File: src/rtl/regfile_wb_arbiter_pkg.sv
// Shared encodings and default widths for the GPR write-back arbiter and the load path.
package wb_pkg;

    localparam int unsigned DATA_W_DFLT = 64;
    localparam int unsigned ADDR_W_DFLT = 5;

    typedef enum logic [1:0] {
        SZ_B = 2'd0,
        SZ_H = 2'd1,
        SZ_W = 2'd2,
        SZ_D = 2'd3
    } ld_size_e;

    typedef enum logic {
        SRC_ALU = 1'b0,
        SRC_LD  = 1'b1
    } wr_src_e;

endpackage

File: src/rtl/regfile_wb_arbiter_if.sv
// Producer handshakes and register-file write port of the write-back arbiter.
interface regfile_wb_arbiter_if #(
    parameter int unsigned DATA_W = 64,
    parameter int unsigned ADDR_W = 5
) ();

    logic              alu_valid;
    logic              alu_ready;
    logic [ADDR_W-1:0] alu_rd;
    logic [DATA_W-1:0] alu_data;

    logic              ld_valid;
    logic              ld_ready;
    logic [ADDR_W-1:0] ld_rd;
    logic [DATA_W-1:0] ld_data;
    logic [1:0]        ld_size;
    logic              ld_sext;

    logic              wr_en;
    logic [ADDR_W-1:0] wr_addr;
    logic [DATA_W-1:0] wr_data;
    logic              wr_src;

    // Environment side: producers plus the register file.
    modport master (
        output alu_valid, alu_rd, alu_data,
        output ld_valid, ld_rd, ld_data, ld_size, ld_sext,
        input  alu_ready, ld_ready,
        input  wr_en, wr_addr, wr_data, wr_src
    );

    modport slave (
        input  alu_valid, alu_rd, alu_data,
        input  ld_valid, ld_rd, ld_data, ld_size, ld_sext,
        output alu_ready, ld_ready,
        output wr_en, wr_addr, wr_data, wr_src
    );

endinterface

File: src/rtl/regfile_wb_arbiter_load_extend.sv
// Zero/sign extension of right-justified load data to 64 bits.
module load_extend
    import wb_pkg::*;
(
    input  logic [63:0] ld_data_i,
    input  logic [1:0]  ld_size_i,
    input  logic        ld_sext_i,
    output logic [63:0] ext_o
);

    logic fill_b;
    logic fill_h;
    logic fill_w;

    assign fill_b = ld_sext_i & ld_data_i[7];
    assign fill_h = ld_sext_i & ld_data_i[15];
    assign fill_w = ld_sext_i & ld_data_i[31];

    always_comb begin
        ext_o = ld_data_i;
        unique case (ld_size_e'(ld_size_i))
            SZ_B:    ext_o = {{56{fill_b}}, ld_data_i[7:0]};
            SZ_H:    ext_o = {{48{fill_h}}, ld_data_i[15:0]};
            SZ_W:    ext_o = {{32{fill_w}}, ld_data_i[31:0]};
            SZ_D:    ext_o = ld_data_i;
            default: ext_o = ld_data_i;
        endcase
    end

endmodule

File: src/rtl/regfile_wb_arbiter.sv
// Schedules the single GPR write port between the ALU and load producers, each
// buffered by a one-entry holding register; loads win unless the ALU has starved.
module regfile_wb_arbiter
    import wb_pkg::*;
#(
    parameter int unsigned DATA_W     = DATA_W_DFLT,
    parameter int unsigned ADDR_W     = ADDR_W_DFLT,
    parameter int unsigned STARVE_MAX = 3
) (
    input  logic               clk,
    input  logic               rst,
    regfile_wb_arbiter_if.slave bus
);

    localparam int unsigned CntW = (STARVE_MAX > 0) ? $clog2(STARVE_MAX + 1) : 1;
    localparam logic [CntW-1:0] StarveMax = CntW'(STARVE_MAX);

    // Holding buffers
    logic              alu_full_q, alu_full_d;
    logic [ADDR_W-1:0] alu_rd_q, alu_rd_d;
    logic [DATA_W-1:0] alu_data_q, alu_data_d;

    logic              ld_full_q, ld_full_d;
    logic [ADDR_W-1:0] ld_rd_q, ld_rd_d;
    logic [DATA_W-1:0] ld_data_q, ld_data_d;

    logic [CntW-1:0]   starve_q, starve_d;

    // Registered write port
    logic              wr_en_q, wr_en_d;
    logic [ADDR_W-1:0] wr_addr_q, wr_addr_d;
    logic [DATA_W-1:0] wr_data_q, wr_data_d;
    wr_src_e           wr_src_q, wr_src_d;

    logic              grant_alu;
    logic              grant_ld;
    logic              alu_ready;
    logic              ld_ready;
    logic              alu_accept;
    logic              ld_accept;
    logic [63:0]       ld_ext;

    load_extend u_load_extend (
        .ld_data_i (bus.ld_data),
        .ld_size_i (bus.ld_size),
        .ld_sext_i (bus.ld_sext),
        .ext_o     (ld_ext)
    );

    always_comb begin
        grant_ld  = ld_full_q && !(alu_full_q && (starve_q == StarveMax));
        grant_alu = alu_full_q && !grant_ld;
    end

    // A buffer granted this cycle frees its slot at the same edge, so a new
    // entry can be taken without a bubble.
    assign alu_ready  = !rst && (!alu_full_q || grant_alu);
    assign ld_ready   = !rst && (!ld_full_q || grant_ld);
    assign alu_accept = bus.alu_valid && alu_ready;
    assign ld_accept  = bus.ld_valid && ld_ready;

    always_comb begin
        alu_full_d = alu_full_q;
        alu_rd_d   = alu_rd_q;
        alu_data_d = alu_data_q;
        if (grant_alu) begin
            alu_full_d = 1'b0;
        end
        if (alu_accept) begin
            alu_full_d = 1'b1;
            alu_rd_d   = bus.alu_rd;
            alu_data_d = bus.alu_data;
        end
    end

    always_comb begin
        ld_full_d = ld_full_q;
        ld_rd_d   = ld_rd_q;
        ld_data_d = ld_data_q;
        if (grant_ld) begin
            ld_full_d = 1'b0;
        end
        if (ld_accept) begin
            ld_full_d = 1'b1;
            ld_rd_d   = bus.ld_rd;
            ld_data_d = ld_ext;
        end
    end

    always_comb begin
        starve_d = '0;
        if (alu_full_q && !grant_alu) begin
            starve_d = (starve_q == StarveMax) ? starve_q : starve_q + 1'b1;
        end
    end

    always_comb begin
        wr_en_d   = grant_alu || grant_ld;
        wr_addr_d = wr_addr_q;
        wr_data_d = wr_data_q;
        wr_src_d  = wr_src_q;
        if (grant_ld) begin
            wr_addr_d = ld_rd_q;
            wr_data_d = ld_data_q;
            wr_src_d  = SRC_LD;
        end else if (grant_alu) begin
            wr_addr_d = alu_rd_q;
            wr_data_d = alu_data_q;
            wr_src_d  = SRC_ALU;
        end
    end

    always_ff @(posedge clk) begin
        if (rst) begin
            alu_full_q <= 1'b0;
            alu_rd_q   <= '0;
            alu_data_q <= '0;
            ld_full_q  <= 1'b0;
            ld_rd_q    <= '0;
            ld_data_q  <= '0;
            starve_q   <= '0;
            wr_en_q    <= 1'b0;
            wr_addr_q  <= '0;
            wr_data_q  <= '0;
            wr_src_q   <= SRC_ALU;
        end else begin
            alu_full_q <= alu_full_d;
            alu_rd_q   <= alu_rd_d;
            alu_data_q <= alu_data_d;
            ld_full_q  <= ld_full_d;
            ld_rd_q    <= ld_rd_d;
            ld_data_q  <= ld_data_d;
            starve_q   <= starve_d;
            wr_en_q    <= wr_en_d;
            wr_addr_q  <= wr_addr_d;
            wr_data_q  <= wr_data_d;
            wr_src_q   <= wr_src_d;
        end
    end

    assign bus.alu_ready = alu_ready;
    assign bus.ld_ready  = ld_ready;
    assign bus.wr_en     = wr_en_q;
    assign bus.wr_addr   = wr_addr_q;
    assign bus.wr_data   = wr_data_q;
    assign bus.wr_src    = wr_src_q;

    a_one_grant : assert property (@(posedge clk) disable iff (rst) !(grant_alu && grant_ld));

endmodule

File: src/flat_wrapper.sv
// flat-port wrapper written by rule: the top's interface ports become plain ports
module regfile_wb_arbiter_flat import wb_pkg::*;
#(
    parameter int unsigned DATA_W     = DATA_W_DFLT,
    parameter int unsigned ADDR_W     = ADDR_W_DFLT,
    parameter int unsigned STARVE_MAX = 3
)
  (clk, rst, bus_alu_valid, bus_alu_rd, bus_alu_data, bus_ld_valid, bus_ld_rd, bus_ld_data, bus_ld_size, bus_ld_sext, bus_alu_ready, bus_ld_ready, bus_wr_en, bus_wr_addr, bus_wr_data, bus_wr_src);
  regfile_wb_arbiter_if #(.DATA_W(DATA_W), .ADDR_W(ADDR_W)) bus_i ();
  input  logic clk;
  input  logic rst;
  input wire logic [$bits(bus_i.alu_valid)-1:0] bus_alu_valid;
  input wire logic [$bits(bus_i.alu_rd)-1:0] bus_alu_rd;
  input wire logic [$bits(bus_i.alu_data)-1:0] bus_alu_data;
  input wire logic [$bits(bus_i.ld_valid)-1:0] bus_ld_valid;
  input wire logic [$bits(bus_i.ld_rd)-1:0] bus_ld_rd;
  input wire logic [$bits(bus_i.ld_data)-1:0] bus_ld_data;
  input wire logic [$bits(bus_i.ld_size)-1:0] bus_ld_size;
  input wire logic [$bits(bus_i.ld_sext)-1:0] bus_ld_sext;
  output wire logic [$bits(bus_i.alu_ready)-1:0] bus_alu_ready;
  output wire logic [$bits(bus_i.ld_ready)-1:0] bus_ld_ready;
  output wire logic [$bits(bus_i.wr_en)-1:0] bus_wr_en;
  output wire logic [$bits(bus_i.wr_addr)-1:0] bus_wr_addr;
  output wire logic [$bits(bus_i.wr_data)-1:0] bus_wr_data;
  output wire logic [$bits(bus_i.wr_src)-1:0] bus_wr_src;
  assign bus_i.alu_valid = bus_alu_valid;
  assign bus_i.alu_rd = bus_alu_rd;
  assign bus_i.alu_data = bus_alu_data;
  assign bus_i.ld_valid = bus_ld_valid;
  assign bus_i.ld_rd = bus_ld_rd;
  assign bus_i.ld_data = bus_ld_data;
  assign bus_i.ld_size = bus_ld_size;
  assign bus_i.ld_sext = bus_ld_sext;
  assign bus_alu_ready = bus_i.alu_ready;
  assign bus_ld_ready = bus_i.ld_ready;
  assign bus_wr_en = bus_i.wr_en;
  assign bus_wr_addr = bus_i.wr_addr;
  assign bus_wr_data = bus_i.wr_data;
  assign bus_wr_src = bus_i.wr_src;
  regfile_wb_arbiter #(.DATA_W(DATA_W), .ADDR_W(ADDR_W), .STARVE_MAX(STARVE_MAX)) u_core (.clk(clk), .rst(rst), .bus(bus_i));
endmodule
File: config.mk
export PLATFORM = asap7
export DESIGN_NAME = regfile_wb_arbiter_flat
export DESIGN_NICKNAME = d
export VERILOG_FILES = /design/src/rtl/regfile_wb_arbiter_pkg.sv /design/src/rtl/regfile_wb_arbiter_if.sv /design/src/rtl/regfile_wb_arbiter_load_extend.sv /design/src/rtl/regfile_wb_arbiter.sv /design/src/flat_wrapper.sv
export SDC_FILE = /design/constraint.sdc
export NUM_CORES = 1
export LEC_CHECK = 0
export BUFFER_PORTS_ARGS = -buffer_cell BUFx4_ASAP7_75t_R
export CELL_PAD_IN_SITES_DETAIL_PLACEMENT = 1
export CELL_PAD_IN_SITES_GLOBAL_PLACEMENT = 2
export CORE_ASPECT_RATIO = 1.75
export CORE_MARGIN = 1
export CORE_UTILIZATION = 31
export CORNER = BC
export CTS_BUF_LIST = BUFx4_ASAP7_75t_R
export CTS_CLUSTER_DIAMETER = 40
export DETAILED_ROUTE_END_ITERATION = 12
export PLACE_DENSITY = 0.69
export SETUP_SLACK_MARGIN = 50.0
export SLEW_MARGIN = 20
export SYNTH_ARGS = -nofsm -noshare
export SYNTH_HDL_FRONTEND = slang
export SYNTH_SLANG_ARGS = --single-unit
File: constraint.sdc
# times in ps, capacitances in fF
create_clock -name clk -period 250 [get_ports clk]
set_input_delay 75 -clock clk [delete_from_list [all_inputs] [get_ports clk]]
set_output_delay 75 -clock clk [all_outputs]
set_load 0.5 [all_outputs]
==> impl_metrics.ini, run 1 <==
[hold_path]
min_path_type = in2reg

[setup_path]
max_stage_delay_ps = 47
cp_max_fo = 4
cp-end-kind = primary output
crit_family = simple AND/OR/NAND/NOR gates
cp_slowest_cell = DFFHQNx2
crit_buf_inv = 1
rrSetupSlack_ps = 42
path_class = reg2out
worstPathCellList = OR4x2 > AND2x4 > BUFx6f
cp.arrival_ps = 179
crit_required_ps = 175
startpoint_type = flop

[clock_tree]
cts.clk_slew.worst_paths_ps = 13
clkLatencyLatePin_ps = 68
cts_tree = done
cts_buffer_depth = 3
cts_sinks = 213
ctsHtreeMaxLevel = 2
cts_hold_buffers = 0
cts-root-buf = BUFx4
cts_buffers = 37

[place]
place_area_um2 = 162.0
port_buffers = 217
dp_hpwl_mm = 2.487
place_congestion = 0.5184

[routing]
drtPass1Iterations = 3
route.vias.total = 9945
drt_wl_total_mm = 3.724
vias_per_cell = 6.945
final_antenna_net_count = 0
drcViolationCount = 0
drtIter0Drc = 133
wl_per_cell_um = 2.601

[finish]
fillers = 2562
num_antenna_cells = 0
nets = 1358
post-route-cell-area_um2 = 174.6
syn2layout_area_growth_pct = 28.33
layout-drive-gt1-share_pct = 42.26

[floorplan]
fp.dieArea_um2 = 530.0
rows = 102
die_h_um = 29.72
core_um2 = 434.3
io_pins = 218
start_util_pct = 31.34
die_w_um = 17.84

[global_routing]
first_global_vias = 9758
grt_first_pass_wirelength_mm = 5.421
grt_max_degree = 89
grt_usage_pct = 8.026
grt_overflow = 0

[sta]
setup_viol = 2
report.final.slew_viol_count = 0
tightestPinTransition_ps = 157.2
hold_viol_final = 0
clock_skew_ps = 4.003
fmax_ghz = 3.930
slew_headroom_pct = 50.89
period_share_pct = 101.8
setup_ws_ps = -4.428
rsz0062_at_grt = yes
final.min_clock_period_ps = 254.4

[synth]
ys_ff_latch = 213
synth_fp_nets = 1136
yosys.area.top_type = DFFHQNx1
yosys_most_used_dff = DFFHQNx1
avgSynthCellArea_um2 = 0.1373
synthCells = 991
ys_async_sr_fraction_pct = 0
synth_cell_types = 24
netlist_top_cells_count = DFFHQNx1, NAND2x1, OA21x2, OAI21x1, AO32x1
seq_area_frac_synth_pct = 45.64
synth_top_area_share_pct = 45.64
synth.most_common_cell = DFFHQNx1
synth.area.top_cells = DFFHQNx1, OAI21x1, NAND2x1, AO32x1, OA21x2
yosysWarningCount = 1
syn_area_um2 = 136.1

[pwr]
ir_worst_vdd_uv = 5356
power.total_uw = 3100
cellPowerDensity_nw_per_um2 = 17760
p_leak_uw = 0.1093

[flow_run]
maxCapViolCount = 0

[outcome]
status = complete, but fails checks
violations = negative setup slack
-- worst paths after layout --
kind | start | end | cells after the start
min | bus_alu_data[19] | u_core.alu_data_q[19] | 2
max | u_core.starve_q[0] | bus_ld_ready | 3
max reg2reg | u_core.starve_q[0] | u_core.ld_data_q[13] | 8
min reg2reg | u_core.ld_data_q[27] | u_core.ld_data_q[27] | 1
-- worst reg2reg max path, delay by kind of cell, from the launching register on --
kind,cells,stage delay (ps)
DFF,1,47
and+or+nand+nor,3,59
AOI/OAI and AO/OA,1,27
buffers and inverters,4,72
-- metal layers --
metal	GRT usage, %	vias up	wire length, um
M7	0	-	0
M6	0	0	1
M5	2.646	3	153
M4	3.174	136	314
M3	16.78	439	1843
M2	16.49	5444	1411
M1	-	3923	-
-- report_power, final --
| group | total, uW | internal (uW) | switching, uW | leakage, uW |
|---|---|---|---|---|
| Clock | 936 | 469 | 468 | 0.00389 |
| Combinational | 642 | 367 | 276 | 0.0713 |
| Sequential | 1520 | 1430 | 87.9 | 0.0341 |
-- through the flow --
stage	utilization, %	TNS, ps	cells	hold WS, ps	worst slack [ps]
6_report	40.21	-6.504	1432	25.41	-4.428
5_1_grt	40.21	-24.30	1432	18.62	-12.93
4_1_cts	39.07	-16.14	1410	20.79	-8.958
3_5_place_dp	37.31	0	1349	43.37	21.65
3_3_place_gp	37.31	0	1349	43.04	21.34
2_1_floorplan	-	0	991	42.16	43.45
-- cell families (layout without fill, tap and decap cells) --
family / count (synthesis) / after routing / synth area share [%]
AO/OA/AOI/OAI: 416 / 416 / 34.62
flip-flops: 213 / 213 / 45.64
buffers and inverters: 192 / 429 / 8.518
AND/OR/NAND/NOR: 169 / 169 / 11.10
XOR/XNOR: 1 / 1 / 0.1179
-- repair_timing --
action                                  CTS  global route
endpoints found under the setup margin  190           221
gates cloned                              0            11
setup buffers                             7            11
pin swaps                                 2            18
gates resized for setup                  98            53
-- cell type report --
class / instances / area [um2] / area share (%)
repair buffers: 282 / 33.62 / 19.25
inverters: 93 / 4.316 / 2.471
clock buffers: 49 / 5.001 / 2.864
clock inverters: 5 / 0.2916 / 0.1670
well taps: 204 / 5.949 / 3.407
flip-flops and latches: 213 / 62.14 / 35.58
multi-input cells: 586 / 63.31 / 36.25
-- cells in the final DEF, fill, tap and decap left out, drive strengths merged --
cell      n
OA21    115
AND3      2
BUF     331
NAND2   147
AND4      1
AND2      8
NOR2      3
OAI21   114
AO32    101
NOR3      1
AOI21     2
XNOR2     1
OA211    24
OR4       2
DFFHQN  213
AO211     1
OR2       3
AO21     43
AOI221   16
INV      98
NAND3     2
-- state kept, by name, indices dropped and copies added (netlist names) --
| register | count |
|---|---|
| u_core.bus.wr_addr | 5 |
| u_core.bus.wr_data | 64 |
| u_core.alu_full_q | 1 |
| u_core.ld_data_q | 64 |
| u_core.starve_q | 2 |
| u_core.ld_rd_q | 5 |
| u_core.ld_full_q | 1 |
| u_core.alu_rd_q | 5 |
| u_core.bus.wr_en | 1 |
| u_core.bus.wr_src | 1 |
| u_core.alu_data_q | 64 |
No activity file was read; power rests on OpenSTA's default activity.
==> run 2: changes to the inputs <==
- ABC_CLOCK_PERIOD_IN_PS: not set -> 260
- clock period: 250 -> 260 ps (I/O delays scaled with it)
==> run 2 against run 1 <==
Against the previous run: the run now ends clean; critical path type unchanged; critical path depth did not move; sequential power is 4% lower; largest cell class unchanged; combinational power down 6.9%.
==> impl_metrics.ini, run 2 (synthesis gave the netlist of run 1 again) <==
[global_routing]
grt_overflow = 0
grt_first_pass_wirelength_mm = 5.495
first_global_vias = 9768
grt_max_degree = 54
grt_usage_pct = 8.140

[floorplan]
io_pins = 218
rows = 102
core_um2 = 434.3
die_h_um = 29.72
start_util_pct = 31.34
die_w_um = 17.84
fp.dieArea_um2 = 530.0

[sta]
setup_viol = 0
report.final.slew_viol_count = 0
fmax_ghz = 3.972
slew_headroom_pct = 32.56
rsz0062_at_grt = yes
hold_viol_final = 0
final.min_clock_period_ps = 251.8
setup_ws_ps = 8.221
clock_skew_ps = 3.895
period_share_pct = 96.84
tightestPinTransition_ps = 215.8
hold_slack_ps = 29.20

[pwr]
p_comb_share_pct = 20.5
swShare_pct = 26.59
intPower_uw = 2139
ir_worst_vdd_uv = 4745
power.total_uw = 2914
seq_power_share_pct = 50.2
p_sw_uw = 774.9
cellPowerDensity_nw_per_um2 = 17050
p_leak_uw = 0.1040
pwr-share-clk_pct = 29.3

[routing]
route.vias.total = 9761
drtPass1Iterations = 4
vias_per_cell = 6.888
drtIter0Drc = 193
drt_wl_total_mm = 3.604
wl_per_cell_um = 2.543
drcViolationCount = 0
final_antenna_net_count = 0

[setup_path]
path_class = reg2out
startpoint_type = flop
rrSetupSlack_ps = 56
cp.arrival_ps = 174
cp_max_fo = 3
cp-end-kind = primary output
crit_required_ps = 182

[place]
dp.cells = 1354
place_area_um2 = 161.8
pre_cts_slack_ps = 25.25
port_buffers = 217
place_congestion = 0.5310
dp_hpwl_mm = 2.537

[finish]
layout-drive-gt1-share_pct = 40.97
layout_common_cells = DFFHQNx1, BUFx4, NAND2x1
stdcell_count = 1417
final_common_cell = DFFHQNx1
post-route-cell-area_um2 = 170.9
nets = 1348
num_antenna_cells = 0
syn2layout_area_growth_pct = 25.62

[clock_tree]
cts.clk_slew.worst_paths_ps = 14
cts_hold_buffers = 0
cts-root-buf = BUFx4
cts_tree = done
ctsHtreeMaxLevel = 2
cts_sinks = 213
cts_buffer_depth = 3
clkLatencyLatePin_ps = 68
cts_buffers = 37

[flow_run]
maxCapViolCount = 0

[outcome]
status = finished, final reports clean

[hold_path]
min_path_type = in2reg
## run 2: timing repair
action / CTS / global route
gates cloned: 0 / 1
pin swaps: 3 / 5
hold endpoints to repair: 0 / 0
gates resized for setup: 94 / 30
setup buffers: 6 / 7
endpoints found under the setup margin: 121 / 156
## run 2: final cells by class
type	count	area, um2
inverters	93	4.316
well taps	204	5.949
fillers	2525	263.3
repair buffers	272	30.73
clock inverters	3	0.1750
multi-input cells	586	62.94
flip-flops and latches	213	62.13
clock buffers	46	4.695
## run 2: stage by stage
| step | TNS [ps] | utilization, % |
|---|---|---|
| CTS | 0 | 38.87 |
| global placement | 0 | 37.26 |
| finish | 0 | 39.36 |
| global route | -2.497 | 39.36 |
| floorplan | 0 | - |
| detailed placement | 0 | 37.26 |
## run 2: path summary, 6_finish.rpt
kind                        startpoint                    end  depth (start not counted)
setup / recovery    u_core.starve_q[0]           bus_ld_ready                          3
hold / removal        bus_alu_data[36]  u_core.alu_data_q[36]                          2
setup reg to reg      u_core.ld_full_q  u_core.alu_data_q[56]                          9
hold reg to reg   u_core.ld_data_q[28]   u_core.ld_data_q[28]                          1
## run 2: per-layer routing
layer  GRT usage [%]  share of wire (%)  vias up  wire length, um
M6                 0                  0        0                0
M7                 0                  0        -                0
M3             16.67                 49      445             1757
M5             2.646                4.2        0              153
M2             17.37                 39     5294             1392
M4             3.020                8.4      125              301
M1                 -                  -     3897                -
## run 2: critical path, cell delays in order, from the launching register on
cell and delay, ps:
DFFHQNx2 45, OR4x2 34, AND2x4 16, BUFx6f 11
## run 2: power groups by stage
stage               clock (uW)  combinational (uW)  sequential [uW]
floorplan                    0                 390             1490
global placement             0                 577             1500
detailed placement           0                 579             1500
CTS                        879                 594             1460
global route               921                 630             1470
finish                     853                 598             1460
==> run 3: changes to the inputs <==
- ABC_CLOCK_PERIOD_IN_PS: 260 -> 290
- clock period: 260 -> 290 ps (I/O delays scaled with it)
==> run 3 against run 2 <==
Against the previous run: core utilization shrank 0.72 points; critical path depth is the same; flip-flop and latch count did not move; clock power shrank 0.8%; combinational power decreased by 14%; cell area is 1.8% lower; first-iteration DRC count is 3.6% lower; register-to-register slack improved by 4 ps; final cell count shrank 0.35%; clock skew is 1.3 ps higher; power decreased by 8.4%; hold slack improved by 7.6 ps.
==> impl_metrics.ini, run 3 (synthesis gave the netlist of run 1 again) <==
[pwr]
power.total_uw = 2670
intPower_uw = 1956
cellPowerDensity_nw_per_um2 = 15910
ir_worst_vdd_uv = 4718
p_leak_uw = 0.09941
p_comb_share_pct = 19.3
seq_power_share_pct = 49.1
p_sw_uw = 713.3
pwr-share-clk_pct = 31.7
swShare_pct = 26.72

[clock_tree]
cts-root-buf = BUFx4
cts.clk_slew.worst_paths_ps = 14
cts_tree = done
cts_buffers = 37
ctsHtreeMaxLevel = 2
cts_sinks = 213
cts_buffer_depth = 3
clkLatencyLatePin_ps = 69

[global_routing]
grt_usage_pct = 7.983
first_global_vias = 9630
grt_overflow = 0
grt_max_degree = 79
grt_first_pass_wirelength_mm = 5.389

[sta]
final.min_clock_period_ps = 277.7
setup_viol = 0
fmax_ghz = 3.602
setup_ws_ps = 12.34
rsz0062_at_grt = yes
hold_viol_final = 0
clock_skew_ps = 5.167
slew_headroom_pct = 46.45
tightestPinTransition_ps = 171.4
period_share_pct = 95.74
report.final.slew_viol_count = 0

[setup_path]
cp_slowest_cell = DFFHQNx2
path_class = reg2out
cp.arrival_ps = 191
startpoint_type = flop
crit_required_ps = 203
cp_max_fo = 5
worstPathCellList = OR4x1 > AND2x2 > BUFx6f
cp-end-kind = primary output
max_stage_delay_ps = 51

[finish]
num_antenna_cells = 0
nets = 1329
final_common_cell = BUFx4
layout-drive-gt1-share_pct = 39.32
stdcell_count = 1412
fillers = 2543
syn2layout_area_growth_pct = 23.33
layout_common_cells = BUFx4, DFFHQNx1, NAND2x1

[floorplan]
io_pins = 218
fp.dieArea_um2 = 530.0
rows = 102
die_w_um = 17.84
die_h_um = 29.72
core_um2 = 434.3
start_util_pct = 31.34

[outcome]
status = finished, final reports clean

[routing]
final_antenna_net_count = 0
vias_per_cell = 6.908
drtIter0Drc = 186
drcViolationCount = 0
drtPass1Iterations = 3
drt_wl_total_mm = 3.539
route.vias.total = 9754
wl_per_cell_um = 2.506

[hold_path]
min_path_type = in2reg

[place]
place_congestion = 0.5336
pre_cts_slack_ps = 27.37
port_buffers = 217
dp_hpwl_mm = 2.464
dp.cells = 1340

[flow_run]
maxCapViolCount = 0
-- run 3: cell types whose count changed in the layout (fill, tap and decap cells not counted), sizes merged --
cell  before  now
INV       96  105
BUF      318  304
-- run 3: final cells by class --
type	count	area (um2)	share of cell area [%]
sequential	213	62.14	37.03
inverter	93	4.082	2.433
clock inverter	12	0.7144	0.4257
timing repair buffer	253	27.05	16.12
multi-input combinational	586	62.68	37.35
tap	204	5.949	3.545
clock buffer	51	5.205	3.102
-- run 3: critical path, delay by kind of cell (launching register included) --
| family | cells | cell delay [ps] |
|---|---|---|
| flip-flops | 1 | 51 |
| AND/OR/NAND/NOR | 2 | 56 |
| buffers and inverters | 1 | 12 |
-- run 3: what timing repair did --
action                     in CTS  in global routing
hold buffers                    0                  0
pin swaps                       3                  1
setup endpoints to repair       2                  2
hold endpoints to repair        0                  0
resized for setup               7                  0
cloned                          0                  0
setup buffers                   6                  3
-- run 3: power groups by stage --
stage | registers (uW) | logic (uW) | clock network, uW
after floorplan | 1340 | 348 | 0
after global placement | 1340 | 511 | 0
after detailed placement | 1340 | 513 | 0
after CTS | 1310 | 518 | 867
after global routing | 1320 | 542 | 907
final | 1310 | 514 | 846
-- run 3: layer usage --
layer | share of wire [%] | GRT usage, % | wire, um
M7 | 0 | 0 | 0
M2 | 37 | 16.46 | 1321
M6 | 0 | 0 | 0
M5 | 4.2 | 2.624 | 147
M3 | 49 | 16.46 | 1723
M4 | 9.8 | 3.416 | 346
-- run 3: final timing paths --
kind,startpoint,end,slack (ps),cells after the start
setup reg to reg,u_core.alu_full_q,u_core.alu_data_q[1],60,6
hold / removal,bus_alu_data[22],u_core.alu_data_q[22],37,2
hold reg to reg,u_core.bus.wr_data[55],u_core.bus.wr_data[55],44,2
setup / recovery,u_core.alu_full_q,bus_ld_ready,12,3
-- run 3: per-stage QoR --
stage | hold WS (ps) | cell area (um2) | TNS, ps | util, %
floorplan | 42.25 | 136.2 | 0 | -
global placement | 43.07 | 160.8 | 0 | 37.04
detailed placement | 43.42 | 160.8 | 0 | 37.04
CTS | 31.88 | 167.6 | -1.454 | 38.58
global route | 29.91 | 167.8 | 0 | 38.64
finish | 36.83 | 167.8 | 0 | 38.64
